[src/rtl/acog_hub_arb.sv]
// Round-robin hub arbiter and 32-bit hub RAM port; issue in the cog's slot, ack one cycle later.
// No backpressure: cog requests are held levels until acked and the RAM accepts every access.
module acog_hub_arb #(
  parameter int NUM_COGS = 8,
  parameter int ADDR_W   = 15
) (
  input  logic                         clk_in,
  input  logic                         reset_in,
  input  logic [NUM_COGS-1:0]          cog_read_in,
  input  logic [NUM_COGS-1:0]          cog_write_in,
  input  logic [2*NUM_COGS-1:0]        cog_tfr_sz_in,
  input  logic [ADDR_W*NUM_COGS-1:0]   cog_addr_in,
  input  logic [32*NUM_COGS-1:0]       cog_wdata_in,
  output logic [NUM_COGS-1:0]          cog_ack_o,
  output logic [31:0]                  cog_rdata_o,
  output logic [ADDR_W-3:0]            ram_addr_o,
  output logic                         ram_we_o,
  output logic [3:0]                   ram_be_o,
  output logic [31:0]                  ram_wdata_o,
  input  logic [31:0]                  ram_rdata_in
);

  localparam logic [1:0] SZ_BYTE = 2'b00;
  localparam logic [1:0] SZ_WORD = 2'b01;
  localparam int         SLOT_W  = (NUM_COGS > 1) ? $clog2(NUM_COGS) : 1;

  // Access issued in the previous cycle, completed (acked) in the current one.
  typedef struct packed {
    logic              vld;
    logic              rd;
    logic [SLOT_W-1:0] cog;
    logic [1:0]        off;
    logic [1:0]        sz;
  } pend_t;

  logic [SLOT_W-1:0]   slot;
  logic [NUM_COGS-1:0] served;
  pend_t               pend;
  logic [31:0]         rdata_hold;

  logic [ADDR_W-1:0]   slot_addr;
  logic [1:0]          slot_sz;
  logic [31:0]         slot_wdata;
  logic                slot_rd;
  logic                slot_wr;
  logic                slot_served;
  logic                issue;
  logic [NUM_COGS-1:0] grant_mask;
  logic [31:0]         rd_sel;
  logic                rd_ack;

  // Select the request of the cog owning the current slot.
  always_comb begin
    slot_addr   = '0;
    slot_sz     = '0;
    slot_wdata  = '0;
    slot_rd     = 1'b0;
    slot_wr     = 1'b0;
    slot_served = 1'b0;
    for (int c = 0; c < NUM_COGS; c++) begin
      if (slot == SLOT_W'(c)) begin
        slot_addr   = cog_addr_in[c*ADDR_W +: ADDR_W];
        slot_sz     = cog_tfr_sz_in[2*c +: 2];
        slot_wdata  = cog_wdata_in[32*c +: 32];
        slot_rd     = cog_read_in[c];
        slot_wr     = cog_write_in[c];
        slot_served = served[c];
      end
    end
  end

  assign issue = ~reset_in & (slot_rd | slot_wr) & ~slot_served;

  always_comb begin
    grant_mask = '0;
    for (int c = 0; c < NUM_COGS; c++) begin
      grant_mask[c] = issue && (slot == SLOT_W'(c));
    end
  end

  // RAM port: write wins over read when a cog raises both.
  always_comb begin
    ram_we_o    = 1'b0;
    ram_be_o    = 4'b0000;
    ram_addr_o  = '0;
    ram_wdata_o = '0;
    if (issue) begin
      ram_addr_o = slot_addr[ADDR_W-1:2];
      if (slot_wr) begin
        ram_we_o = 1'b1;
        case (slot_sz)
          SZ_BYTE: begin
            ram_be_o    = 4'b0001 << slot_addr[1:0];
            ram_wdata_o = {4{slot_wdata[7:0]}};
          end
          SZ_WORD: begin
            ram_be_o    = slot_addr[1] ? 4'b1100 : 4'b0011;
            ram_wdata_o = {2{slot_wdata[15:0]}};
          end
          default: begin
            ram_be_o    = 4'b1111;
            ram_wdata_o = slot_wdata;
          end
        endcase
      end
    end
  end

  // Lane extraction of the RAM read data; size 2'b11 behaves as long.
  always_comb begin
    rd_sel = ram_rdata_in;
    case (pend.sz)
      SZ_BYTE: begin
        case (pend.off)
          2'd0:    rd_sel = {24'h0, ram_rdata_in[7:0]};
          2'd1:    rd_sel = {24'h0, ram_rdata_in[15:8]};
          2'd2:    rd_sel = {24'h0, ram_rdata_in[23:16]};
          default: rd_sel = {24'h0, ram_rdata_in[31:24]};
        endcase
      end
      SZ_WORD: rd_sel = pend.off[1] ? {16'h0, ram_rdata_in[31:16]}
                                    : {16'h0, ram_rdata_in[15:0]};
      default: rd_sel = ram_rdata_in;
    endcase
  end

  // Reset squashes an in-flight completion in the same cycle it is asserted.
  assign rd_ack = pend.vld & pend.rd & ~reset_in;

  always_comb begin
    cog_ack_o = '0;
    for (int c = 0; c < NUM_COGS; c++) begin
      cog_ack_o[c] = pend.vld && !reset_in && (pend.cog == SLOT_W'(c));
    end
  end

  assign cog_rdata_o = reset_in ? 32'h0 : (rd_ack ? rd_sel : rdata_hold);

  always_ff @(posedge clk_in) begin
    if (reset_in) begin
      slot       <= '0;
      served     <= '0;
      pend       <= '0;
      rdata_hold <= '0;
    end else begin
      slot     <= (slot == SLOT_W'(NUM_COGS-1)) ? '0 : slot + 1'b1;
      // served drops once the sequencer releases both request lines
      served   <= (served & (cog_read_in | cog_write_in)) | grant_mask;
      pend.vld <= issue;
      pend.rd  <= ~slot_wr;
      pend.cog <= slot;
      pend.off <= slot_addr[1:0];
      pend.sz  <= slot_sz;
      if (rd_ack) begin
        rdata_hold <= rd_sel;
      end
    end
  end

endmodule

[config.mk]
export PLATFORM = ihp-sg13g2
export DESIGN_NAME = acog_hub_arb
export DESIGN_NICKNAME = d
export VERILOG_FILES = /design/src/rtl/acog_hub_arb.sv
export SDC_FILE = /design/constraint.sdc
export NUM_CORES = 1
export LEC_CHECK = 0
export BUFFER_PORTS_ARGS = -buffer_cell sg13g2_buf_4
export CAP_MARGIN = 20
export CORE_AREA = 22 22 183 186
export CTS_BUF_LIST = sg13g2_buf_4 sg13g2_buf_8
export CTS_CLUSTER_SIZE = 7
export DETAILED_ROUTE_END_ITERATION = 8
export DIE_AREA = 0 0 205 208
export PLACE_DENSITY = 0.93
export SYNTH_ARGS = -nofsm -noshare
export SYNTH_HDL_FRONTEND = slang
export SYNTH_SLANG_ARGS = --single-unit
[constraint.sdc]
create_clock -name clk_in -period 1.54 [get_ports clk_in]
set_input_delay 0.154 -clock clk_in [delete_from_list [all_inputs] [get_ports clk_in]]
set_output_delay 0.154 -clock clk_in [all_outputs]
set_load 0.05 [all_outputs]
== After elaboration in Yosys (flattened, before gate mapping) ==
Index checks and enable logic that the tools add are counted.
Word-level totals
  flip-flop bits (word level): 52
  bits in latches: 0
  memory bits (writable): 0
  memory bits (read-only): 0
  input port bits: 442
  word-level logic and storage cells: 126
  memories kept: 0
Cells by class
  add/sub/neg operators: 1
  $mul: 0
  div/mod/pow operators: 0
  $lt $le $gt $ge: 0
  eq/ne operators: 18
  shift-type cells: 1
  multiplexer cells: 63
  bitwise logic cells: 11
  reductions and logical operators: 24
Operator list (count)
  $mux W32: 12
  $pmux W32 S2: 2
  $mux W15: 8
  $mux W1: 26
  $eq A3 B3 Y1 const B: 8
  $pmux W8 S3: 1
  $logic_and A1 B1 Y1: 17
  $mux W16: 1
  $mux W2: 8
  $or A8 B8 Y8: 2
  $mux W13: 1
  $eq A3 B2 Y1 const B: 4
  $mux W4: 3
  $and A8 B8 Y8: 1
  $pmux W4 S2: 1
  $eq A2 B1 Y1 const B: 3
  $eq A3 B1 Y1 const B: 2
  $logic_not A2 Y1: 3
  $logic_not A3 Y1: 2
  $and A1 B1 Y1: 4
  $shl A1 B2 Y4 const A: 1
  $add A3 B1 Y3 const B: 1
  $not A1 Y1: 3
  $eq A2 B2 Y1 const B: 1
  3 further kinds: 3

== Depth between registers and ports, before layout ==
Gate-level depths: netlist (run 1).
  word-level depth: 14
  gate-level depth with buffers: 11
  gate-level depth less buffers: 7

== Worst setup path before layout (run 1) ==
No wires, ideal clock.
  kind: reg-to-output
  start point: register slot[1]
  end point: output ram_wdata_o[8]
  data arrival time: 1.609 ns
  required time: 1.386 ns
  path slack: -0.223 ns
  cell stages (with the launch flop): 12
  path buffers: 5
  cell sequence: dfrbpq_1 > buf_8 > and2_1 > buf_8 > and2_2 > buf_8 > a221oi_1 > buf_8 > nand2b_2 > buf_8 > nor2b_1 > nor3_1
Between the ends
  longest elaborated chain between the ends: 13
  elaborated cells on any way between the ends: 57
Ends and longest elaborated chain
  start, declared: RTL line 36  | logic [SLOT_W-1:0] slot;
  start signal, assigned: RTL line 146  | slot <= (slot == SLOT_W'(NUM_COGS-1)) ? '0 : slot + 1'b1;
  $logic_not A3 Y1: RTL line 61  | if (slot == SLOT_W'(c)) begin
  $mux W2 / $mux W1 (equally long branches) (8 in a row): RTL line 61
  $eq A2 B1 Y1, or another cell as far along: RTL line 91  | case (slot_sz)
  $pmux W32 S2 / $and A1 B1 Y1 (equally long branches): RTL line 91, 72
  $mux W32 / $and A1 B1 Y1 (equally long branches): RTL line 89, 72
  $mux W32 (*): RTL line 87  | if (issue) begin
  end, declared: RTL line 19  | output logic [31:0] ram_wdata_o,
Every way passes the cells marked *; elsewhere a longest branch is shown, timed or not.

== Final worst setup path (run 1) ==
  start point: register slot[1]
  end point: output ram_wdata_o[12]
Same word-level chain as after synthesis.

==> results of run 1 <==
## worst max-delay path by stage
stage | from | end | slack, ns | cells after the start
global route | slot[0] | ram_wdata_o[24] | -0.54 | 11
CTS | slot[0] | ram_wdata_o[9] | -0.29 | 10
finish | slot[1] | ram_wdata_o[12] | -0.54 | 11
floorplan | slot[1] | ram_wdata_o[31] | -0.19 | 10
detailed placement | slot[0] | ram_wdata_o[17] | -0.40 | 11
global placement | slot[0] | ram_wdata_o[9] | -0.08 | 10
## flip-flops by register name, summed over array words and instances, names as in the netlist
name / cells
rdata_hold: 32
pend: 9
served: 8
slot: 3
## power breakdown
group	internal (mW)	total, mW	switching, mW
Clock	0.439	0.793	0.354
Combinational	1.90	3.71	1.81
Sequential	1.90	1.94	0.0315
## kinds of logic after synthesis
| logic type | Yosys count | synth area share |
|---|---|---|
| AO/OA/AOI/OAI | 280 | 0.2596 |
| flip-flops | 52 | 0.2212 |
| buffers and inverters | 131 | 0.1182 |
| multiplexers | 115 | 0.2349 |
| other | 1 | 0.0006303 |
| AND/OR/NAND/NOR | 218 | 0.1655 |
## worst min-delay path, delay by kind of cell
family	cells	cell delay [ns]
buffers and inverters	2	0.11
AO/OA/AOI/OAI	1	0.07
## routing by layer
metal   wire [µm]  track usage  up-vias
Metal1          -            -     4579
Metal2      32230       0.5286     5827
Metal3      33640       0.3327     2009
Metal4      20720      0.09107      286
Metal5       1878     0.005379        -
## per-stage QoR
step	setup WS [ns]	instances	TNS [ns]	util	hold slack, ns
after CTS	-0.2894	1544	-9.283	0.8523	0.1896
after global routing	-0.5369	1585	-22.27	0.8902	0.1925
after global placement	-0.07640	1496	-0.9795	0.7881	0.2871
after floorplan	-0.1894	848	-0.6617	-	0.2884
final	-0.5363	1585	-21.52	0.8902	0.1934
after detailed placement	-0.3958	1498	-10.77	0.7886	0.2965
## area by class of cell
| type | instances | share of cell area |
|---|---|---|
| repair buffers | 814 | 0.5124 |
| multi-input cells | 613 | 0.3403 |
| flip-flops and latches | 52 | 0.1097 |
| tie cells | 52 | 0.01622 |
| inverters | 41 | 0.01131 |
| clock buffers | 9 | 0.009124 |
| clock inverters | 4 | 0.0009357 |
## cells in the final DEF, fill, tap and decap left out, types with 10 or more instances in the layout
| master | netlist | routed |
|---|---|---|
| and2_2 | 1 | 12 |
| nand2b_1 | 20 | 18 |
| mux4_1 | 31 | 31 |
| nor2_1 | 53 | 26 |
| buf_4 | 17 | 495 |
| buf_2 | 31 | 51 |
| o21ai_1 | 66 | 66 |
| nor2_2 | 4 | 31 |
| buf_8 | 13 | 112 |
| dfrbpq_1 | 52 | 49 |
| a22oi_1 | 88 | 88 |
| and2_1 | 34 | 23 |
| nor2b_1 | 20 | 12 |
| nor2b_2 | 3 | 11 |
| tiehi | 1 | 52 |
| buf_1 | 27 | 148 |
| mux2_1 | 84 | 83 |
| nand2_1 | 34 | 31 |
| a221oi_1 | 51 | 51 |
| or2_1 | 11 | 10 |
| nor3_1 | 16 | 12 |
| buf_16 | 2 | 17 |
| a21oi_1 | 71 | 50 |
| inv_1 | 38 | 39 |
| a21oi_2 | 0 | 21 |
| nand3b_1 | 11 | 11 |
## what timing repair did
| item | in CTS | in global routing |
|---|---|---|
| setup buffers | 36 | 53 |
| setup endpoints to repair | 59 | 65 |
| gates resized for setup | 158 | 111 |
| cloned | 0 | 0 |
| pin swaps | 39 | 56 |
==> impl_metrics.ini, run 1 <==
[setup_path]
r2r-start = slot[1]
slowest_stage = dfrbpq_2
worst-r2r-cell-count = 9
worstPathArrival_ns = 1.92
critPathTopFamily = buffers and inverters
ff2ff_setup_slack_ns = -0.16
path_class = reg2out
r2r_end = served[0]
cpMostUsedCell = buf_2
max_stage_delay_ns = 0.26
worst_ep_required_time_ns = 1.39
critPathCaptureType = output pin
startpoint_type = flip-flop
path_cells = buf_2 -> buf_2 -> inv_4 -> buf_4 -> a221oi_1 -> a21oi_2 -> a221oi_1 -> buf_2 -> mux2_1 -> nor2_2 -> buf_8
crit_buf_inv = 6
crit_path_max_fanout = 8

[route]
drtIter0Drc = 2069
ant_nets = 0
via_per_inst = 8.013
drc_errors = 0
wire_per_inst_um = 55.82
dr.pass1.iters = 5
vias = 12700
wirelength_um = 88470

[clock_network]
hold_buffers = 0
numCtsBuffers = 9
clk_path_buf_depth = 2
cts_sinks = 52
cts_tree = done
clock-root-buffer = buf_8
htreeDepth = 3
path_clk_slew_ns = 0.03
clk_latency_ns = 0.18

[yosys]
synthTopCellsByCount = a22oi_1, mux2_1, a21oi_1
synthFlopType = dfrbpq_1
synth_seq_area_share = 0.2212
synth_seq_cells = 52
yosysMostFrequentCell = a22oi_1
synth.avg_cell_area_um2 = 14.45
yosysUniqueCellTypes = 34
synth_top_cell_by_area = dfrbpq_1
synthCells = 797
syn_area_um2 = 11520
synth-warning-count = 1
netlist.area_leader.share = 0.2212
ys_top_cells_by_area = dfrbpq_1, mux2_1, mux4_1, a22oi_1, a221oi_1

[floorplanning]
io_pins = 532
dieArea_um2 = 42640
die_h_um = 208
die_w_um = 205
tap_cells = 0
core_area_um2 = 26140
start_util = 0.4407
row_count = 43

[status]
outcome = complete, but fails checks
violations = negative setup slack

[sta]
worst_clock_skew_ns = 0.006168
setup_viol = 58
setup_ws_ns = -0.5363
max_slew_margin = 0.8592
hold_violations = 0
min_period_ns = 2.076
finalCritPeriodShare = 1.348
grt_setup_unrepaired = true
worstMarginPinSlew_ns = 0.3529
clock.fmax_mhz = 481.6
fanout_violations = 0
drv_slew = 0

[pwr]
power.density_nw_per_um2 = 276.7
p_total_mw = 6.439
p_leak_nw = 549.8
ir_worst_vdd_mv = 6.093

[layout]
drive_above_1_share = 0.4871
fillers = 548
multi_input_area_um2 = 7918
design_area_um2 = 23270
antennaDiodeCount = 0
nNetsFinal = 2025
seqCellArea_um2 = 2553
syn2layout_area_growth_pct = 102.0

[global_route]
antenna_found_initial = 0
track_usage = 0.2306
grt_pass1_vias = 10820
grt_max_degree = 9
overflow = 0
grt_pass1_wl_um = 103000

[hold_path]
hp-class = in2reg
worstHoldStart = ram_rdata_in[22]
timing.hold.worst_endpoint = rdata_hold[22]
holdPathStages = 3

[place]
place_area_um2 = 20610
io_buffers = 531
dp_hpwl_um = 58910
routabilityCongestion = 0.7654

[run]
max_cap_viol_count = 0
(Power assumes the default switching activity.)
==> inputs of run 2 (changes only) <==
--- a/constraint.sdc
+++ b/constraint.sdc
@@ -3,2 +3,2 @@
 set_output_delay 0.154 -clock clk_in [all_outputs]
-set_load 0.05 [all_outputs]
+set_load 0.02 [all_outputs]
==> run 2 against run 1 <==
The run still ends with negative setup slack unresolved. Sequential power barely moved. Count of clock-buffer cells in the layout is the same. Flip-flop and latch count stayed put. Cell area down 3.8%. Largest power group unchanged. Critical endpoint is now ram_wdata_o[27]. Critical path type unchanged. Combinational power is 11% lower.
==> impl_metrics.ini, run 2 (synthesized netlist as in run 1, its figures left out) <==
[status]
outcome = complete, but fails checks
violations = negative setup slack

[global_route]
track_usage = 0.2207
antenna_found_initial = 0
overflow = 0
grt_pass1_vias = 10620
grt_max_degree = 9
grt_pass1_wl_um = 98430

[clock_network]
clk_latency_ns = 0.18
cts_sinks = 52
path_clk_slew_ns = 0.03
clock-root-buffer = buf_8
htreeDepth = 3
clk_path_buf_depth = 2
cts_tree = done
hold_buffers = 0
numCtsBuffers = 9

[hold_path]
worstHoldStart = ram_rdata_in[19]
timing.hold.worst_endpoint = rdata_hold[19]
hp-class = in2reg
holdPathStages = 3

[layout]
nNetsFinal = 1997
fin_util = 0.8563
antennaDiodeCount = 0
drive_above_1_share = 0.4798
top_register = rdata_hold
fin_cells = 1557
syn2layout_area_growth_pct = 94.31
final_common_cell = buf_4
final_cell_mix = buf_4, buf_1, a22oi_1
fillers = 689
reg_top3 = rdata_hold: 32 flops, pend: 9 flops, served: 8 flops
largest_reg_flops = 32

[sta]
finalCritPeriodShare = 1.324
max_slew_margin = 0.8550
clock.fmax_mhz = 490.5
setup_ws_ns = -0.4988
drv_slew = 0
fanout_violations = 0
setup_viol = 59
worstMarginPinSlew_ns = 0.3636
min_period_ns = 2.039
setup_tns_ns = -19.08
grt_setup_unrepaired = true
worst_clock_skew_ns = 0.004272
hold_violations = 0

[floorplanning]
row_count = 43
start_util = 0.4407
die_w_um = 205
die_h_um = 208
core_area_um2 = 26140
tap_cells = 0
dieArea_um2 = 42640
io_pins = 532

[place]
dp_hpwl_um = 58890
io_buffers = 531
routabilityCongestion = 0.7683
dp_cells = 1500

[route]
wirelength_um = 81310
dr.pass1.iters = 6
drtIter0Drc = 1896
wire_per_inst_um = 52.22
drc_errors = 0
vias = 12040
ant_nets = 0
via_per_inst = 7.731

[pwr]
power.switching_mw = 1.882
ir_worst_vdd_mv = 8.000
sw_frac_of_total = 0.3138
intPower_mw = 4.116
power.density_nw_per_um2 = 268.0
p_leak_nw = 562.4
p_seq_frac = 0.322
p_total_mw = 5.999
pwr-share-comb = 0.549
clkPwrFrac = 0.130

[setup_path]
startpoint_type = flip-flop
r2r_end = pend[2]
critPathCaptureType = output pin
worstPathArrival_ns = 1.88
r2r-start = slot[0]
ff2ff_setup_slack_ns = -0.09
worst_ep_required_time_ns = 1.39
crit_path_max_fanout = 8
path_class = reg2out
worst-r2r-cell-count = 13

[run]
max_cap_viol_count = 0
-- run 2: cell count changes in the layout (fill, tap and decap cells not counted), moves of 3 or more --
| cell | before | now |
|---|---|---|
| nor2_2 | 31 | 24 |
| buf_16 | 17 | 8 |
| and2_2 | 12 | 9 |
| and2_1 | 23 | 26 |
| buf_8 | 112 | 87 |
| nor2_1 | 26 | 33 |
| buf_2 | 51 | 61 |
| buf_4 | 495 | 512 |
| buf_1 | 148 | 127 |
-- run 2: power by group through the flow --
stage | sequential, mW | clock (mW) | combinational (mW)
final | 1.93 | 0.779 | 3.29
after global routing | 1.93 | 0.831 | 3.34
after CTS | 1.93 | 0.784 | 2.76
after detailed placement | 1.94 | 0 | 2.53
after global placement | 1.94 | 0 | 2.45
after floorplan | 1.93 | 0 | 1.19
-- run 2: worst max-delay path: stages, from the launching register on --
cell and delay (ns):
dfrbpq_2 0.19, buf_8 0.09, buf_4 0.10, buf_16 0.08, buf_8 0.07, mux2_1 0.16
a221oi_1 0.24, a21oi_1 0.13, a221oi_1 0.17, buf_2 0.16, mux2_1 0.14, a21oi_2 0.07
buf_4 0.10
-- run 2: worst max path at each step --
| stage | to | from | depth (start not counted) |
|---|---|---|---|
| CTS | ram_wdata_o[31] | slot[0] | 10 |
| floorplan | ram_wdata_o[8] | slot[1] | 11 |
| global placement | ram_be_o[3] | slot[0] | 11 |
| finish | ram_wdata_o[27] | slot[0] | 12 |
| global route | ram_wdata_o[24] | slot[0] | 12 |
| detailed placement | ram_wdata_o[25] | slot[1] | 9 |
-- run 2: metrics by stage --
step	setup slack [ns]	cell area, µm²	hold slack, ns
2_1_floorplan	0.04035	11890	0.2884
3_3_place_gp	-0.1047	20470	0.2883
5_1_grt	-0.5303	22380	0.1923
6_report	-0.4988	22380	0.1936
4_1_cts	-0.2834	21490	0.1818
3_5_place_dp	-0.1437	20470	0.2958
-- run 2: what timing repair did --
action | CTS | global route
pin swaps | 14 | 59
setup buffers | 19 | 29
setup endpoints to repair | 52 | 71
gates resized for setup | 102 | 108
-- run 2: area by class of cell --
type | instances | area (µm²) | share of cell area
clock buffers | 9 | 212.3 | 0.009485
clock inverters | 4 | 21.77 | 0.0009728
inverters | 41 | 244.9 | 0.01094
multi-input cells | 613 | 7862 | 0.3513
flip-flops and latches | 52 | 2553 | 0.1141
tie cells | 52 | 377.4 | 0.01686
repair buffers | 786 | 11110 | 0.4964
-- run 2: routing by layer --
layer   wire length, µm  part of all wire  global-route usage  vias to the layer above
Metal4            17770              0.22             0.09531                      300
Metal1                -                 -                   -                     4520
Metal5             1871             0.023            0.006601                        -
Metal3            31470              0.39              0.3192                     1773
Metal2            30200              0.37              0.4945                     5444
==> inputs of run 3 (changes only) <==
CORE_AREA = 22 22 177 180   (was 22 22 183 186)
DIE_AREA = 0 0 199 202   (was 0 0 205 208)
PLACE_DENSITY = 0.95   (was 0.93)
clock period = 2.5 ns   (was 1.54 ns; I/O delays follow)
==> run 3 against run 2 <==
The run now ends clean. Count of clock-buffer cells in the layout unchanged. First-iteration DRC count down 26%. Cell area down 13%. Worst hold slack better by 0.097 ns. Global-route usage down 1.8 points. Die area down 5.7%. Clock power down 39%. Critical path depth down 1. Critical endpoint is now ram_wdata_o[28].
==> impl_metrics.ini, run 3 (synthesized netlist as in run 1, its figures left out) <==
[status]
outcome = completed

[layout]
largest_reg_flops = 32
drive_above_1_share = 0.3967
antennaDiodeCount = 0
final_cell_mix = buf_4, buf_1, a22oi_1
syn2layout_area_growth_pct = 69.61
reg_top3 = rdata_hold: 32 flops, pend: 9 flops, served: 8 flops
nNetsFinal = 1854
top_register = rdata_hold
final_common_cell = buf_4

[clock_network]
numCtsBuffers = 9
clock-root-buffer = buf_8
path_clk_slew_ns = 0.03
cts_sinks = 52
clk_latency_ns = 0.18
htreeDepth = 3
hold_buffers = 0
clk_path_buf_depth = 2
cts_tree = done

[setup_path]
critPathTopFamily = buffers and inverters
crit_path_max_fanout = 8
worst_ep_required_time_ns = 2.25
path_cells = buf_2 -> buf_1 -> buf_1 -> buf_2 -> mux2_1 -> a221oi_1 -> a21oi_1 -> a221oi_1 -> mux2_1 -> a21oi_1 -> buf_4
startpoint_type = flip-flop
slowest_stage = dfrbpq_1
critPathCaptureType = output pin
max_stage_delay_ns = 0.25
worstPathArrival_ns = 2.17
crit_buf_inv = 5
path_class = reg2out

[sta]
worst_clock_skew_ns = 0.004732
setup_viol = 0
whs_ns = 0.2909
max_slew_margin = 0.8468
setup_ws_ns = 0.08111
clock.fmax_mhz = 413.4
grt_setup_unrepaired = false
drv_slew = 0
setup_tns_ns = 0
worstMarginPinSlew_ns = 0.3840
hold_violations = 0
min_period_ns = 2.419
finalCritPeriodShare = 0.9676
fanout_violations = 0

[global_route]
grt_max_degree = 9
grt_pass1_wl_um = 85720
antenna_found_initial = 0
grt_pass1_vias = 9213
overflow = 0
track_usage = 0.2031

[pwr]
p_total_mw = 3.124
ir_worst_vdd_mv = 3.852
p_leak_nw = 495.3
power.switching_uw = 902.5
p_seq_frac = 0.380
clkPwrFrac = 0.151
power.density_nw_per_um2 = 159.9
intPower_mw = 2.221
sw_frac_of_total = 0.2889
pwr-share-comb = 0.469

[floorplanning]
start_util = 0.4808
tap_cells = 0
die_h_um = 202
die_w_um = 199
io_pins = 532
row_count = 41
core_area_um2 = 23950
dieArea_um2 = 40200

[route]
wire_per_inst_um = 44.92
wl_metal4_um = 9051
via_per_inst = 6.890
wl_metal3_um = 27320
dr.pass1.iters = 5
drtIter0Drc = 1402
drc_errors = 0
vias = 9743
wirelength_um = 63520
metal2Wirelength_um = 26640
ant_nets = 0

[place]
dp_hpwl_um = 56850
routabilityCongestion = 0.7529
pre_cts_slack_ns = 0.2067
io_buffers = 531

[run]
max_cap_viol_count = 0

[hold_path]
hp-class = in2reg
==> run 3: changes by cell type in the layout (fill, tap and decap cells not counted), moves of 19 or more <==
cell / previous run / this run
buf_2: 61 / 8
a21oi_1: 51 / 71
buf_8: 87 / 9
buf_4: 512 / 531
nor2_1: 33 / 53
a21oi_2: 20 / 0
nor2_2: 24 / 4
buf_1: 127 / 104
==> run 3: final timing paths <==
path / start / to / depth (start not counted) / slack [ns]
hold reg to reg: rdata_hold[12] / rdata_hold[12] / 2 / 0.30
hold / removal: ram_rdata_in[31] / rdata_hold[31] / 3 / 0.29
setup reg to reg: slot[0] / served[6] / 8 / 0.64
setup / recovery: slot[0] / ram_wdata_o[28] / 11 / 0.08
==> run 3: layout make-up <==
| type | instances | area (µm²) |
|---|---|---|
| Multi-Input combinational cell | 613 | 7602 |
| Inverter | 41 | 239.5 |
| Fill cell | 898 | 4418 |
| Clock inverter | 4 | 21.77 |
| Sequential cell | 52 | 2547 |
| Tie cell | 52 | 377.4 |
| Timing Repair Buffer | 643 | 8535 |
| Clock buffer | 9 | 212.3 |
==> run 3: power groups by stage <==
stage	Sequential [mW]	Clock, mW	Combinational [mW]
after floorplan	1.19	0	0.734
after global placement	1.20	0	1.38
after detailed placement	1.20	0	1.42
after CTS	1.19	0.479	1.42
after global routing	1.19	0.511	1.53
final	1.19	0.473	1.46
==> run 3: worst register-to-register path: cells and delay by family, from the launching register on <==
| family | cells | stage delay [ns] |
|---|---|---|
| AOI/OAI and AO/OA | 1 | 0.13 |
| DFF | 1 | 0.25 |
| buffers and inverters | 3 | 0.62 |
| muxes | 1 | 0.19 |
| and+or+nand+nor | 3 | 0.53 |
==> run 3: timing repair <==
action	in CTS	in global routing
gates resized for setup	0	4
endpoints found under the setup margin	0	10
setup buffers	0	4
==> run 3: layer usage <==
layer	vias to the layer above	part of all wire	global-route usage
Metal1	4228	-	-
Metal2	4455	0.42	0.4747
Metal3	1002	0.43	0.3130
Metal4	58	0.14	0.04498
Metal5	-	0.0081	0.0007857
==> run 3: metrics by stage <==
| step | instance area [µm²] | util | cells |
|---|---|---|---|
| final | 19540 | 0.8156 | 1414 |
| after global routing | 19540 | 0.8156 | 1414 |
| after CTS | 19500 | 0.8139 | 1410 |
| after detailed placement | 19260 | 0.8041 | 1397 |
| after global placement | 19260 | 0.8041 | 1397 |
| after floorplan | 11890 | - | 848 |
